**config.mk**
```make
export PLATFORM = ihp-sg13g2
export DESIGN_NAME = seq_restoring_divider_flat
export DESIGN_NICKNAME = d
export VERILOG_FILES = /design/src/rtl/seq_restoring_divider_if.sv /design/src/rtl/seq_restoring_divider.sv /design/src/flat_wrapper.sv
export SDC_FILE = /design/constraint.sdc
export NUM_CORES = 1
export LEC_CHECK = 0
export BUFFER_PORTS_ARGS = -buffer_cell sg13g2_buf_4
export CAP_MARGIN = 20
export CORE_UTILIZATION = 50
export CTS_CLUSTER_SIZE = 8
export DETAILED_ROUTE_END_ITERATION = 6
export PLACE_DENSITY_LB_ADDON = 0.12
export SLEW_MARGIN = 5
export SYNTH_ARGS = -nofsm -noshare
export SYNTH_HDL_FRONTEND = slang
export SYNTH_SLANG_ARGS = --single-unit
```
**constraint.sdc**
```tcl
create_clock -name clk -period 2.2 [get_ports clk]
set_clock_uncertainty 0.05 [all_clocks]
set_input_delay 0.44 -clock clk [delete_from_list [all_inputs] [get_ports clk]]
set_output_delay 0.44 -clock clk [all_outputs]
set_load 0.02 [all_outputs]
```
**src/rtl/seq_restoring_divider_if.sv**
```systemverilog
// Operand/result handshake bundle for seq_restoring_divider.
//   in_valid/in_ready   operand pair handshake (dividend, divisor)
//   out_valid/out_ready result handshake (quotient, remainder, div_zero)
// slave modport is the divider side, master is the requester side.
interface seq_restoring_divider_if #(
   parameter int N_W = 8,
   parameter int D_W = 4
);
   logic           in_valid;
   logic           in_ready;
   logic [N_W-1:0] dividend;
   logic [D_W-1:0] divisor;
   logic           out_valid;
   logic           out_ready;
   logic [N_W-1:0] quotient;
   logic [D_W-1:0] remainder;
   logic           div_zero;

   modport slave (
      input  in_valid, dividend, divisor, out_ready,
      output in_ready, out_valid, quotient, remainder, div_zero
   );

   modport master (
      output in_valid, dividend, divisor, out_ready,
      input  in_ready, out_valid, quotient, remainder, div_zero
   );
endinterface

```
**src/rtl/seq_restoring_divider.sv**
```systemverilog
// Sequential unsigned restoring divider, one quotient bit per clock.
//   clk    rising-edge clock
//   rst_n  asynchronous active-low reset
//   bus    seq_restoring_divider_if.slave: operand handshake in,
//          quotient/remainder/div_zero result handshake out
//
// state | meaning
// IDLE  | in_ready high, waiting for an operand pair
// CALC  | shifting/subtracting, one quotient bit per cycle
// DONE  | result held with out_valid high until out_ready
module seq_restoring_divider #(
   parameter int N_W = 8,
   parameter int D_W = 4
) (
   input  logic                    clk,
   input  logic                    rst_n,
   seq_restoring_divider_if.slave  bus
);
   localparam int CNT_W = $clog2(N_W + 1);

   typedef enum logic [1:0] {IDLE, CALC, DONE} state_t;

   state_t         state;
   logic [N_W-1:0] n_work;
   logic [D_W-1:0] d_work;
   logic [D_W-1:0] r_work;
   logic [N_W-1:0] q_work;
   logic [CNT_W-1:0] count;

   logic           in_ready_q;
   logic           out_valid_q;
   logic [N_W-1:0] quotient_q;
   logic [D_W-1:0] remainder_q;
   logic           div_zero_q;

   // The partial remainder is always below the divisor, so it fits in D_W
   // bits between steps; only the shifted trial value needs the extra bit.
   logic [D_W:0]   trial;
   logic           fits;
   logic [D_W-1:0] r_next;
   logic [N_W-1:0] q_next;

   always_comb begin
      trial  = {r_work, n_work[N_W-1]};
      fits   = trial >= {1'b0, d_work};
      r_next = fits ? D_W'(trial - {1'b0, d_work}) : trial[D_W-1:0];
      q_next = {q_work[N_W-2:0], fits};
   end

   always_ff @(posedge clk or negedge rst_n) begin
      if (!rst_n) begin
         state       <= IDLE;
         n_work      <= '0;
         d_work      <= '0;
         r_work      <= '0;
         q_work      <= '0;
         count       <= '0;
         in_ready_q  <= 1'b1;
         out_valid_q <= 1'b0;
         quotient_q  <= '0;
         remainder_q <= '0;
         div_zero_q  <= 1'b0;
      end else begin
         case (state)
            IDLE: begin
               if (bus.in_valid) begin
                  n_work     <= bus.dividend;
                  d_work     <= bus.divisor;
                  in_ready_q <= 1'b0;
                  if (bus.divisor != '0) begin
                     r_work <= '0;
                     q_work <= '0;
                     count  <= CNT_W'(N_W);
                     state  <= CALC;
                  end else begin
                     quotient_q  <= '1;
                     remainder_q <= '0;
                     div_zero_q  <= 1'b1;
                     out_valid_q <= 1'b1;
                     state       <= DONE;
                  end
               end
            end
            CALC: begin
               r_work <= r_next;
               q_work <= q_next;
               n_work <= n_work << 1;
               count  <= count - CNT_W'(1);
               if (count == CNT_W'(1)) begin
                  quotient_q  <= q_next;
                  remainder_q <= r_next;
                  div_zero_q  <= 1'b0;
                  out_valid_q <= 1'b1;
                  state       <= DONE;
               end
            end
            DONE: begin
               if (bus.out_ready) begin
                  out_valid_q <= 1'b0;
                  div_zero_q  <= 1'b0;
                  in_ready_q  <= 1'b1;
                  state       <= IDLE;
               end
            end
            default: begin
               in_ready_q  <= 1'b1;
               out_valid_q <= 1'b0;
               state       <= IDLE;
            end
         endcase
      end
   end

   assign bus.in_ready  = in_ready_q;
   assign bus.out_valid = out_valid_q;
   assign bus.quotient  = quotient_q;
   assign bus.remainder = remainder_q;
   assign bus.div_zero  = div_zero_q;
endmodule
```
**src/flat_wrapper.sv**
```systemverilog
// flat-port wrapper written by rule: the top's interface ports become plain ports
module seq_restoring_divider_flat 
#(
   parameter int N_W = 8,
   parameter int D_W = 4
)
  (clk, rst_n, bus_in_valid, bus_dividend, bus_divisor, bus_out_ready, bus_in_ready, bus_out_valid, bus_quotient, bus_remainder, bus_div_zero);
  seq_restoring_divider_if #(.N_W(N_W), .D_W(D_W)) bus_i ();
  input  logic clk;
  input  logic rst_n;
  input wire logic [$bits(bus_i.in_valid)-1:0] bus_in_valid;
  input wire logic [$bits(bus_i.dividend)-1:0] bus_dividend;
  input wire logic [$bits(bus_i.divisor)-1:0] bus_divisor;
  input wire logic [$bits(bus_i.out_ready)-1:0] bus_out_ready;
  output wire logic [$bits(bus_i.in_ready)-1:0] bus_in_ready;
  output wire logic [$bits(bus_i.out_valid)-1:0] bus_out_valid;
  output wire logic [$bits(bus_i.quotient)-1:0] bus_quotient;
  output wire logic [$bits(bus_i.remainder)-1:0] bus_remainder;
  output wire logic [$bits(bus_i.div_zero)-1:0] bus_div_zero;
  assign bus_i.in_valid = bus_in_valid;
  assign bus_i.dividend = bus_dividend;
  assign bus_i.divisor = bus_divisor;
  assign bus_i.out_ready = bus_out_ready;
  assign bus_in_ready = bus_i.in_ready;
  assign bus_out_valid = bus_i.out_valid;
  assign bus_quotient = bus_i.quotient;
  assign bus_remainder = bus_i.remainder;
  assign bus_div_zero = bus_i.div_zero;
  seq_restoring_divider #(.N_W(N_W), .D_W(D_W)) u_core (.clk(clk), .rst_n(rst_n), .bus(bus_i));
endmodule
```
==> results.md, run 1 <==
- Storage cell area: around 2200 sq um
- Metal3 Wirelength: between 2000 and 3000 um
- DR iter-0 viols: between 60 and 70
- WHS: around 0.24 ns
- Starting Density: 53.1%
- Via count: roughly 1600
- Final ANT Viol Nets: 0
- Synthesized Nets: between 200 and 250
- Total gr overflow: 0
- CTS tree: built
- Final WS setup: slightly above 0.8 ns
- Area Overhead vs Synth: 14.9%
- First-pass GRT wire length: between 10000 and 15000 um
- Hold_buf cts: 0
- Ys flop type: dfrbpq_1
- XOR/XNOR Fraction of Synth Area: roughly 2.3%
- Clk slew on worst S/H paths: ~0.04 ns
- CP endpoint kind: register
- Crit-path max cell delay: about 0.26 ns
- Rel. slew slack: 86.8%
- Synth Instances: around 220
- Wire length per cell: ~22 um
- # diodes: 0
- LEAKAGE: 0.200 uW
- Port bufs: 30
- Crit path max-delay cell type: or4_1
- Routed wl Metal4: between 15 and 20 um
- Worst-margin pin slew: between 0.3 and 0.4 ns
- Vias per cell: around 5.9
- CP required: approximately 2.3 ns
- Tcrit/Tclk final: between 60% and 70%
- Setup TNS: 0 ns
- Synth cell types: 25
- Crit start category: primary input
- Max-cap violation count: 0
- CORE AREA: approximately 7200 sq um
- Clock sinks: 44
- VDD IR-drop max: approximately 2.8 mV
- # rows: 22
- Min-Delay Path Class: register to register
- Fill count: between 300 and 400
- Warnings from Yosys: 1
- Die width: between 100 and 150 um
- H-tree depth: 3
- Crit path DAT: ~1.5 ns
- Slew Limit Fails: 0
- GRT Overall Usage: under 10%
- Die footprint: about 15000 sq um
- Chip height: approximately 120 um
- Final nets: 286
- TritonCTS Buffers: 9
- Count of final setup violators: 0
- Post-synthesis simple-gate area fraction: between 15 and 20%
- Highest Clock Rate: just over 700 MHz
- DRT Metal2 WL: between 3000 and 4000 um
- Largest net degree at the start of global routing: 9
- Share of cells above drive strength 1: between 10% and 20%
- FF-to-FF path depth: 6
- Placer Congestion: 0.492
- Crit path cell chain: buf_4 -> or4_1 -> o21ai_1 -> and2_1 -> buf_1 -> mux2_1
- First-pass DRT Iterations: 4
- Dpl ws: about 0.58 ns
- Crit Path Category: primary input to register
- Final-report hold violation count: 0
- Worst hold stages: 2
- Post-CTS setup buffer count: 0
- Hpwl dp: roughly 4700 um
- Sequential fraction of the synthesis area: about 56%
- RSZ-0062 raised after global routing: no
- WL final: 6070 um
- Post-synthesis mux area share: 2.37%
- Max clock buf depth: 2
- Compound-Gate Fraction of Synth Area: around 15%
- Synth Register Bits: 44
- Worst Path Max Fanout: 8
- Synthesized area: roughly 3800 sq um
- Avg Synthesized Cell Area: roughly 17 sq um
- Cts repair resizes: 0
- Remaining DRCs: 0
- Root Driver: buf_4
- TAP cells: 0
- Worst-skew pair later-pin latency: approximately 0.23 ns
- Area occupied by multi-input gates: about 1400 sq um
- Final min period: around 1.4 ns
- PwrDens: between 600 and 700 nW/um^2
- Largest family of logic cells by synthesized area: simple AND/OR/NAND/NOR gates
- Initial antenna violation count: 0
- Status: complete, no violations
- Max-fanout violation count: 0
- Vias in the first global route: roughly 1700
- # IOs: 31
-- synth_stat cells (4+ instances only) --
cell type / number / area [sq um]
inv_1: 17 / 92.5
nor2b_1: 20 / 181
nand2_1: 23 / 167
o21ai_1: 29 / 263
xnor2_1: 4 / 58.1
nand2b_1: 6 / 54.4
buf_1: 5 / 36.3
a21oi_1: 13 / 118
a22oi_1: 15 / 163
nor2_1: 16 / 116
buf_2: 4 / 36.3
dfrbpq_1: 44 / 2160
mux2_1: 5 / 90.7
and2_1: 4 / 36.3
-- stage by stage --
stage                     cells  utilization (%)  power (uW)  area [sq um]
after floorplan             223                -        2390          3830
after detailed placement    259             58.8        2700          4250
after CTS                   272             60.9        3040          4400
after global placement      259             58.8        2690          4250
after global routing        272             60.9        3210          4400
final                       272             60.9        3010          4400
-- flip-flops by register name (all words and copies together) (netlist names), 2 cells and up --
register / count
u_core.bus.quotient: 8
u_core.bus.remainder: 4
u_core.count: 4
u_core.d_work: 4
u_core.n_work: 8
u_core.q_work: 7
u_core.r_work: 4
u_core.state: 2
-- where the power goes --
group          switching [uW]  total (uW)  internal, uW
Combinational             501         964           463
Sequential                156        1720          1560
Clock                     172         328           156
Total                     829        3010          2180
-- layer usage --
metal	GRT usage [%]	part of all wire, %	up-vias
Metal3	10.0	47	10
Metal5	0	0	-
Metal1	-	-	878
Metal2	14.5	53	723
Metal4	0	0.30	0
-- cell type report --
| type | instances | area share (%) |
|---|---|---|
| flip-flops and latches | 44 | 48.9 |
| multi-input cells | 151 | 32.8 |
| repair buffers | 47 | 12.7 |
| clock buffers | 9 | 2.97 |
| inverters | 17 | 2.10 |
| clock inverters | 4 | 0.494 |
-- cells in the final DEF (no fill, tap or decap), drive strengths merged --
cell type,Yosys,routed
or3,2,2
nor2,16,16
xnor2,4,4
a21oi,13,13
nand2b,6,6
mux2,5,5
inv,17,21
and3,1,1
dfrbpq,44,44
and2,4,4
nor4,2,2
xor2,2,2
nor2b,21,21
nand2,23,23
o21ai,29,29
buf,11,56
a21o,3,3
or2,1,1
a22oi,15,15
nand4,3,3
or4,1,1
-- final timing paths --
path	start	end	slack, ns
worst max register to register	u_core.state[0]	u_core.bus.remainder[1]	0.87
worst max-delay path	bus_divisor[2]	u_core.bus.remainder[1]	0.81
worst min register to register	u_core.n_work[4]	u_core.n_work[4]	0.24
max in group asynchronous	rst_n	u_core.d_work[1]	1.24
worst min-delay path	u_core.n_work[4]	u_core.n_work[4]	0.24
min in group asynchronous	rst_n	u_core.n_work[2]	0.34
-- critical path, delay by kind of cell --
kind	cells	cell delay (ns)
mux	1	0.19
compound gates	1	0.17
simple gates	2	0.42
buf+inv	2	0.23
-- cells by family (layout without fill, tap and decap cells) --
kind of cell,Yosys count,in the layout
xor+xnor,6,6
mux,5,5
simple gates,80,80
flops,44,44
compound gates,60,60
buf+inv,28,77
No activity file was read; power rests on OpenSTA's default activity.
==> run 2: changes to the inputs <==
Clock period 2.2 ns to 1.21 ns, I/O delays scaled along.
==> run 2 against run 1 <==
Non-clock buffer count rose by 23. First-iteration DRC count is 3.1% lower. Final cell count grew 8.5%. Sequential share of layout area down 2.5 points. Total power increased by 89%. Clock-buffer cell count stayed put. Die area stayed put. Largest power group unchanged. Combinational power rose by 110%. Flip-flop and latch count stayed put. Critical path depth unchanged.
==> results.md, run 2 (same netlist as run 1, synthesis figures left out) <==
- Status: complete, no violations
- Dpl ws: -0.0752 ns
- Wire length per cell: roughly 21 um
- CORE AREA: between 7000 and 8000 sq um
- Inst Count DP: 280
- Setup TNS: 0 ns
- Root Driver: buf_4
- Worst-margin pin slew: ~0.25 ns
- Non-Filler Instances: ~300
- Port bufs: 30
- CP required: 1.26 ns
- Slew Limit Fails: 0
- Area occupied by multi-input gates: between 1000 and 1500 sq um
- DR iter-0 viols: 63
- CTS tree: built
- TritonCTS Buffers: 9
- Worst-skew pair later-pin latency: 0.23 ns
- Via count: about 1700
- PwrDens: approximately 1200 nW/um^2
- Sw power: 1590 uW
- TAP cells: 0
- Final-report hold violation count: 0
- Worst R2R Start: u_core.d_work[0]
- DRT Metal2 WL: 3300 um
- Design Area, Final: between 4000 and 5000 sq um
- Share of cells above drive strength 1: 19.7%
- Clock sinks: between 40 and 50
- Rel. slew slack: approximately 90%
- # diodes: 0
- Count of final setup violators: 0
- FF-to-FF path depth: 6
- GRT Overall Usage: 6.14%
- FF-to-FF End: u_core.bus.remainder[3]
- Max-fanout violation count: 0
- Remaining DRCs: 0
- Fill count: about 390
- Area Overhead vs Synth: 21.1%
- Net Sw Frac: ~28%
- Clock power share: about a tenth
- Max clock buf depth: 2
- Vias in the first global route: ~1700
- # rows: 22
- First-pass DRT Iterations: 4
- Chip height: around 120 um
- Clk slew on worst S/H paths: 0.05 ns
- Max Used Layer: Metal4
- Initial antenna violation count: 0
- Vias per cell: between 5 and 6
- RSZ-0062 raised after global routing: yes
- Die width: 123 um
- Tcrit/Tclk final: between 90% and 100%
- Combinational Power Share: between 30% and 40%
- Final WS setup: 0.0598 ns
- Crit path DAT: between 1 and 1.5 ns
- Largest net degree at the start of global routing: 9
- Die footprint: approximately 15000 sq um
- Starting Density: between 50 and 60%
- VDD IR-drop max: ~10 mV
- Worst Path Max Fanout: 3
- Final min period: about 1.2 ns
- Hpwl dp: about 5000 um
- Routed wl Metal4: approximately 42 um
- Highest Clock Rate: between 800 and 900 MHz
- # IOs: 31
- WL final: between 6000 and 7000 um
- Int Power: between 4000 and 5000 uW
- Sequential power share: approximately 55%
- Crit Path Category: register to register
- WHS: 0.172 ns
- Crit start category: register
- Max-cap violation count: 0
- Metal3 Wirelength: approximately 3000 um
- Final nets: just over 300
- Placer Congestion: 0.486
- Min-Delay Path Class: primary input to asynchronous set/reset pin
- Placed cell area: around 4400 sq um
- Storage cell area: 2160 sq um
- LEAKAGE: about 0.19 uW
- First-pass GRT wire length: around 10000 um
- CP endpoint kind: register
- Worst reg-to-reg setup slack: about 0.060 ns
- Most frequent cells in the layout: dfrbpq_1 (44), buf_4 (42), o21ai_1 (29), buf_1 (29), nand2_1 (23)
- Total gr overflow: 0
- Hold_buf cts: 0
- Most common cell after layout, fill and taps aside: dfrbpq_1
- Final ANT Viol Nets: 0
- H-tree depth: 3
run 2: cell type report:
cell class	count	share of cell area, %
multi-input cells	151	31.9
repair buffers	70	16.4
clock buffers	9	2.81
flip-flops and latches	44	46.4
inverters	17	1.99
clock inverters	4	0.469
run 2: metrics by stage:
step | total power (uW) | utilization (%)
floorplan | 4340 | -
global placement | 5010 | 61.3
detailed placement | 5040 | 61.3
CTS | 5650 | 63.5
global route | 6040 | 64.2
finish | 5690 | 64.2
run 2: worst max path at each step:
stage | start | end | slack (ns) | cells after the start
2_1_floorplan | bus_divisor[2] | u_core.bus.quotient[0] | 0.05 | 7
3_3_place_gp | bus_divisor[2] | u_core.bus.quotient[1] | -0.04 | 7
3_5_place_dp | bus_divisor[2] | u_core.bus.quotient[5] | -0.08 | 7
4_1_cts | u_core.d_work[0] | u_core.bus.remainder[3] | 0.02 | 6
5_1_grt | u_core.d_work[0] | u_core.bus.remainder[3] | -0.03 | 6
6_report | u_core.d_work[0] | u_core.bus.remainder[3] | 0.06 | 6
run 2: critical path, cell delays in order, from the launching register on:
cell and delay [ns]:
dfrbpq_1 0.19, nor2b_2 0.14, o21ai_1 0.12, a21oi_2 0.09, xnor2_1 0.14, mux2_1 0.20
o21ai_1 0.10
run 2: routing by layer:
| layer | global-route usage, % | vias up |
|---|---|---|
| Metal2 | 14.7 | 712 |
| Metal4 | 0 | 0 |
| Metal3 | 10.4 | 12 |
| Metal1 | - | 933 |
| Metal5 | 0 | - |
run 2: power by group through the flow:
stage / sequential (uW) / clock [uW] / combinational, uW
after detailed placement: 3140 / 0 / 1910
final: 3110 / 597 / 1980
after global routing: 3170 / 666 / 2210
after floorplan: 3190 / 0 / 1150
after CTS: 3110 / 609 / 1930
after global placement: 3130 / 0 / 1880
run 2: repair_timing:
item                                    in CTS  in global routing
gates resized for setup                      0                 11
endpoints found under the setup margin       1                 19
setup buffers                                1                  1
pin swaps                                    1                  8
==> run 3: changes to the inputs <==
Settings changed: ABC_AREA from default to 1.
==> run 3 against run 2 <==
Largest cell class unchanged. Non-clock buffer count is 2 lower. Design area is 1.2% lower. Sequential share of layout area is 0.61 points higher. Utilization is 0.29 points higher. Final cell count is 2.0% higher.
==> results.md, run 3 <==
- Synthesized Nets: 241
- DRT Metal2 WL: 3130 um
- Worst reg-to-reg setup slack: approximately 0.016 ns
- Total gr overflow: 0
- DR iter-0 viols: between 100 and 150
- Count leader, synth: dfrbpq_1
- Avg Synthesized Cell Area: around 16 sq um
- TritonCTS Buffers: 9
- CTS tree: built
- Highest Clock Rate: 838 MHz
- Most used cell, CP: nor2_2
- Via count: 1677
- Sequential power share: a little over half
- Clock power share: 10.5%
- Largest family of logic cells by synthesized area: simple AND/OR/NAND/NOR gates
- H-tree depth: 3
- Final-report hold violation count: 0
- Placer Congestion: 0.467
- Synth cell types: 26
- Fill count: between 300 and 400
- Post-synthesis mux area share: less than 1%
- Max-fanout violation count: 0
- Port bufs: 30
- Initial antenna violation count: 0
- Total power: around 5600 uW
- FF-to-FF path depth: 8
- RSZ-0062 raised after global routing: yes
- First-pass DRT Iterations: 4
- Synth Register Bits: 44
- Die footprint: around 15000 sq um
- Wire length per cell: between 20 and 25 um
- Crit Path Category: register to register
- Remaining DRCs: 0
- Share of cells above drive strength 1: between 20% and 30%
- Crit start category: register
- Combinational Power Share: between 30% and 40%
- Sequential fraction of the synthesis area: a little under 60%
- Synthesized area: around 3700 sq um
- Bufs and invs on worst path: 1
- Chip height: 121 um
- CP required: 1.26 ns
- CP endpoint kind: register
- First-pass GRT wire length: between 10000 and 15000 um
- LEAKAGE: 0.182 uW
- Metal3 Wirelength: about 3000 um
- CORE AREA: roughly 7100 sq um
- Warnings from Yosys: 1
- Top Family by Delay on Critical Path: simple AND/OR/NAND/NOR gates
- Worst-skew pair later-pin latency: roughly 0.23 ns
- Largest net degree at the start of global routing: 9
- Starting Density: between 50% and 60%
- Status: complete, no violations
- Area contributors post-synth: dfrbpq_1 (58%), nand2_1 (8.0%), o21ai_1 (6.4%)
- Crit path DAT: approximately 1.3 ns
- Root Driver: buf_4
- Area Overhead vs Synth: 23.9%
- Commonest cells in the netlist: dfrbpq_1 (44), nand2_1 (41), inv_1 (30), o21ai_1 (26), nor2_1 (12)
- Final ANT Viol Nets: 0
- Max-cap violation count: 0
- Synth Instances: ~230
- Vias per cell: between 5 and 6
- Hold path startpoint: bus_dividend[0]
- Int Power: 4020 uW
- Hpwl dp: around 4900 um
- Clock sinks: 44
- Most frequent cells in the layout: buf_4 (43), dfrbpq_1 (43), nand2_1 (40)
- Final min period: roughly 1.2 ns
- WL final: roughly 6200 um
- TAP cells: 0
- Post-synthesis simple-gate area fraction: about a fifth
- WHS Endpoint: u_core.n_work[0]
- Ys flop type: dfrbpq_1
- Final nets: around 320
- XOR/XNOR Fraction of Synth Area: ~1.6%
- Slew Limit Fails: 0
- Die width: between 100 and 150 um
- # rows: 22
- Worst R2R Start: u_core.count[3]
- Worst Path Max Fanout: 7
- Min-Delay Path Class: primary input to register
- # IOs: 31
- Rel. slew slack: 90.5%
- Compound-Gate Fraction of Synth Area: ~13%
- Hold_buf cts: 0
- PwrDens: between 1000 and 1500 nW/um^2
- Crit path cell chain: nand2b_2 -> o21ai_1 -> and3_1 -> nand2_2 -> nor2_2 -> inv_4 -> nor2_2 -> a22oi_1
- Sw power: 1630 uW
- Non-Filler Instances: 301
- Crit-path max cell delay: around 0.18 ns
- Vias in the first global route: roughly 1800
- Worst hold stages: 3
- Area leader, netlist: dfrbpq_1
- Worst-margin pin slew: 0.239 ns
- Top-area cell type share of the netlist area: around 58%
- Max clock buf depth: 2
- VDD IR-drop max: between 10 and 15 mV
- GRT Overall Usage: around 6.5%
- # diodes: 0
- Net Sw Frac: slightly below 30%
- Inst Count DP: around 280
- Count of final setup violators: 0
- Routed wl Metal4: around 120 um
- FF-to-FF End: u_core.bus.quotient[2]
- Tcrit/Tclk final: a little over nine tenths
- Clk slew on worst S/H paths: ~0.05 ns
- Crit path max-delay cell type: dfrbpq_1
## run 3: cell count changes after synthesis, sizes merged, moves of 5 or more
| cell | change |
|---|---|
| a22oi | -6 |
| buf | -6 |
| inv | +14 |
| nand2 | +20 |
| nand2b | +5 |
| nand3 | +6 |
| nor2b | -12 |
## run 3: worst min-delay path: stages
cell and delay, ns:
buf_4 0.06, inv_1 0.03, o21ai_1 0.06
## run 3: how the worst max path moves through the flow
stage,slack (ns),startpoint,cells past startpoint,end
global placement,0.02,bus_divisor[2],8,u_core.bus.remainder[0]
CTS,0.0009,u_core.r_work[0],12,u_core.bus.remainder[3]
global route,-0.07,u_core.count[1],8,u_core.bus.quotient[2]
floorplan,0.08,bus_divisor[2],7,u_core.bus.quotient[1]
detailed placement,-0.02,bus_divisor[2],8,u_core.bus.remainder[0]
finish,0.02,u_core.count[3],8,u_core.bus.quotient[2]
## run 3: layout make-up
class / count / area (sq um) / area share (%)
inverter: 31 / 178 / 3.88
multi-input combinational: 145 / 1340 / 29.2
sequential: 44 / 2160 / 47.1
clock buffer: 9 / 131 / 2.85
clock inverter: 4 / 21.8 / 0.475
timing repair buffer: 68 / 757 / 16.5
## run 3: metrics by stage
step	setup slack (ns)	cell area, sq um	TNS, ns	hold WS, ns	util, %
floorplan	0.0762	3700	0	0.215	-
global route	-0.0714	4580	-0.646	0.118	64.5
detailed placement	-0.0172	4360	-0.0268	0.229	61.4
CTS	0.000853	4530	0	0.133	63.7
global placement	0.0234	4360	0	0.221	61.4
finish	0.0161	4580	0	0.140	64.5
## run 3: routing by layer
metal   GRT usage (%)  part of all wire [%]
Metal2           15.2                    50
Metal3           11.2                    48
Metal4              0                   2.0
Metal5              0                     0
## run 3: power groups by stage
| stage | Clock (uW) | Sequential, uW | Combinational, uW |
|---|---|---|---|
| 3_5_place_dp | 0 | 2990 | 1990 |
| 3_3_place_gp | 0 | 2980 | 1960 |
| 2_1_floorplan | 0 | 3050 | 1140 |
| 5_1_grt | 676 | 3020 | 2340 |
| 4_1_cts | 618 | 2970 | 2010 |
| 6_report | 595 | 2960 | 2090 |
## run 3: logic make-up after synthesis
kind of cell,Yosys count
AND/OR/NAND/NOR,90
AO/OA/AOI/OAI,49
flip-flops,44
buffers and inverters,36
XOR/XNOR,4
multiplexers,2
## run 3: what timing repair did
item                                    CTS  global route
setup buffers                             0             5
pin swaps                                 0            11
endpoints found under the hold margin     0             0
resized for setup                         3             9
endpoints found under the setup margin    4            17
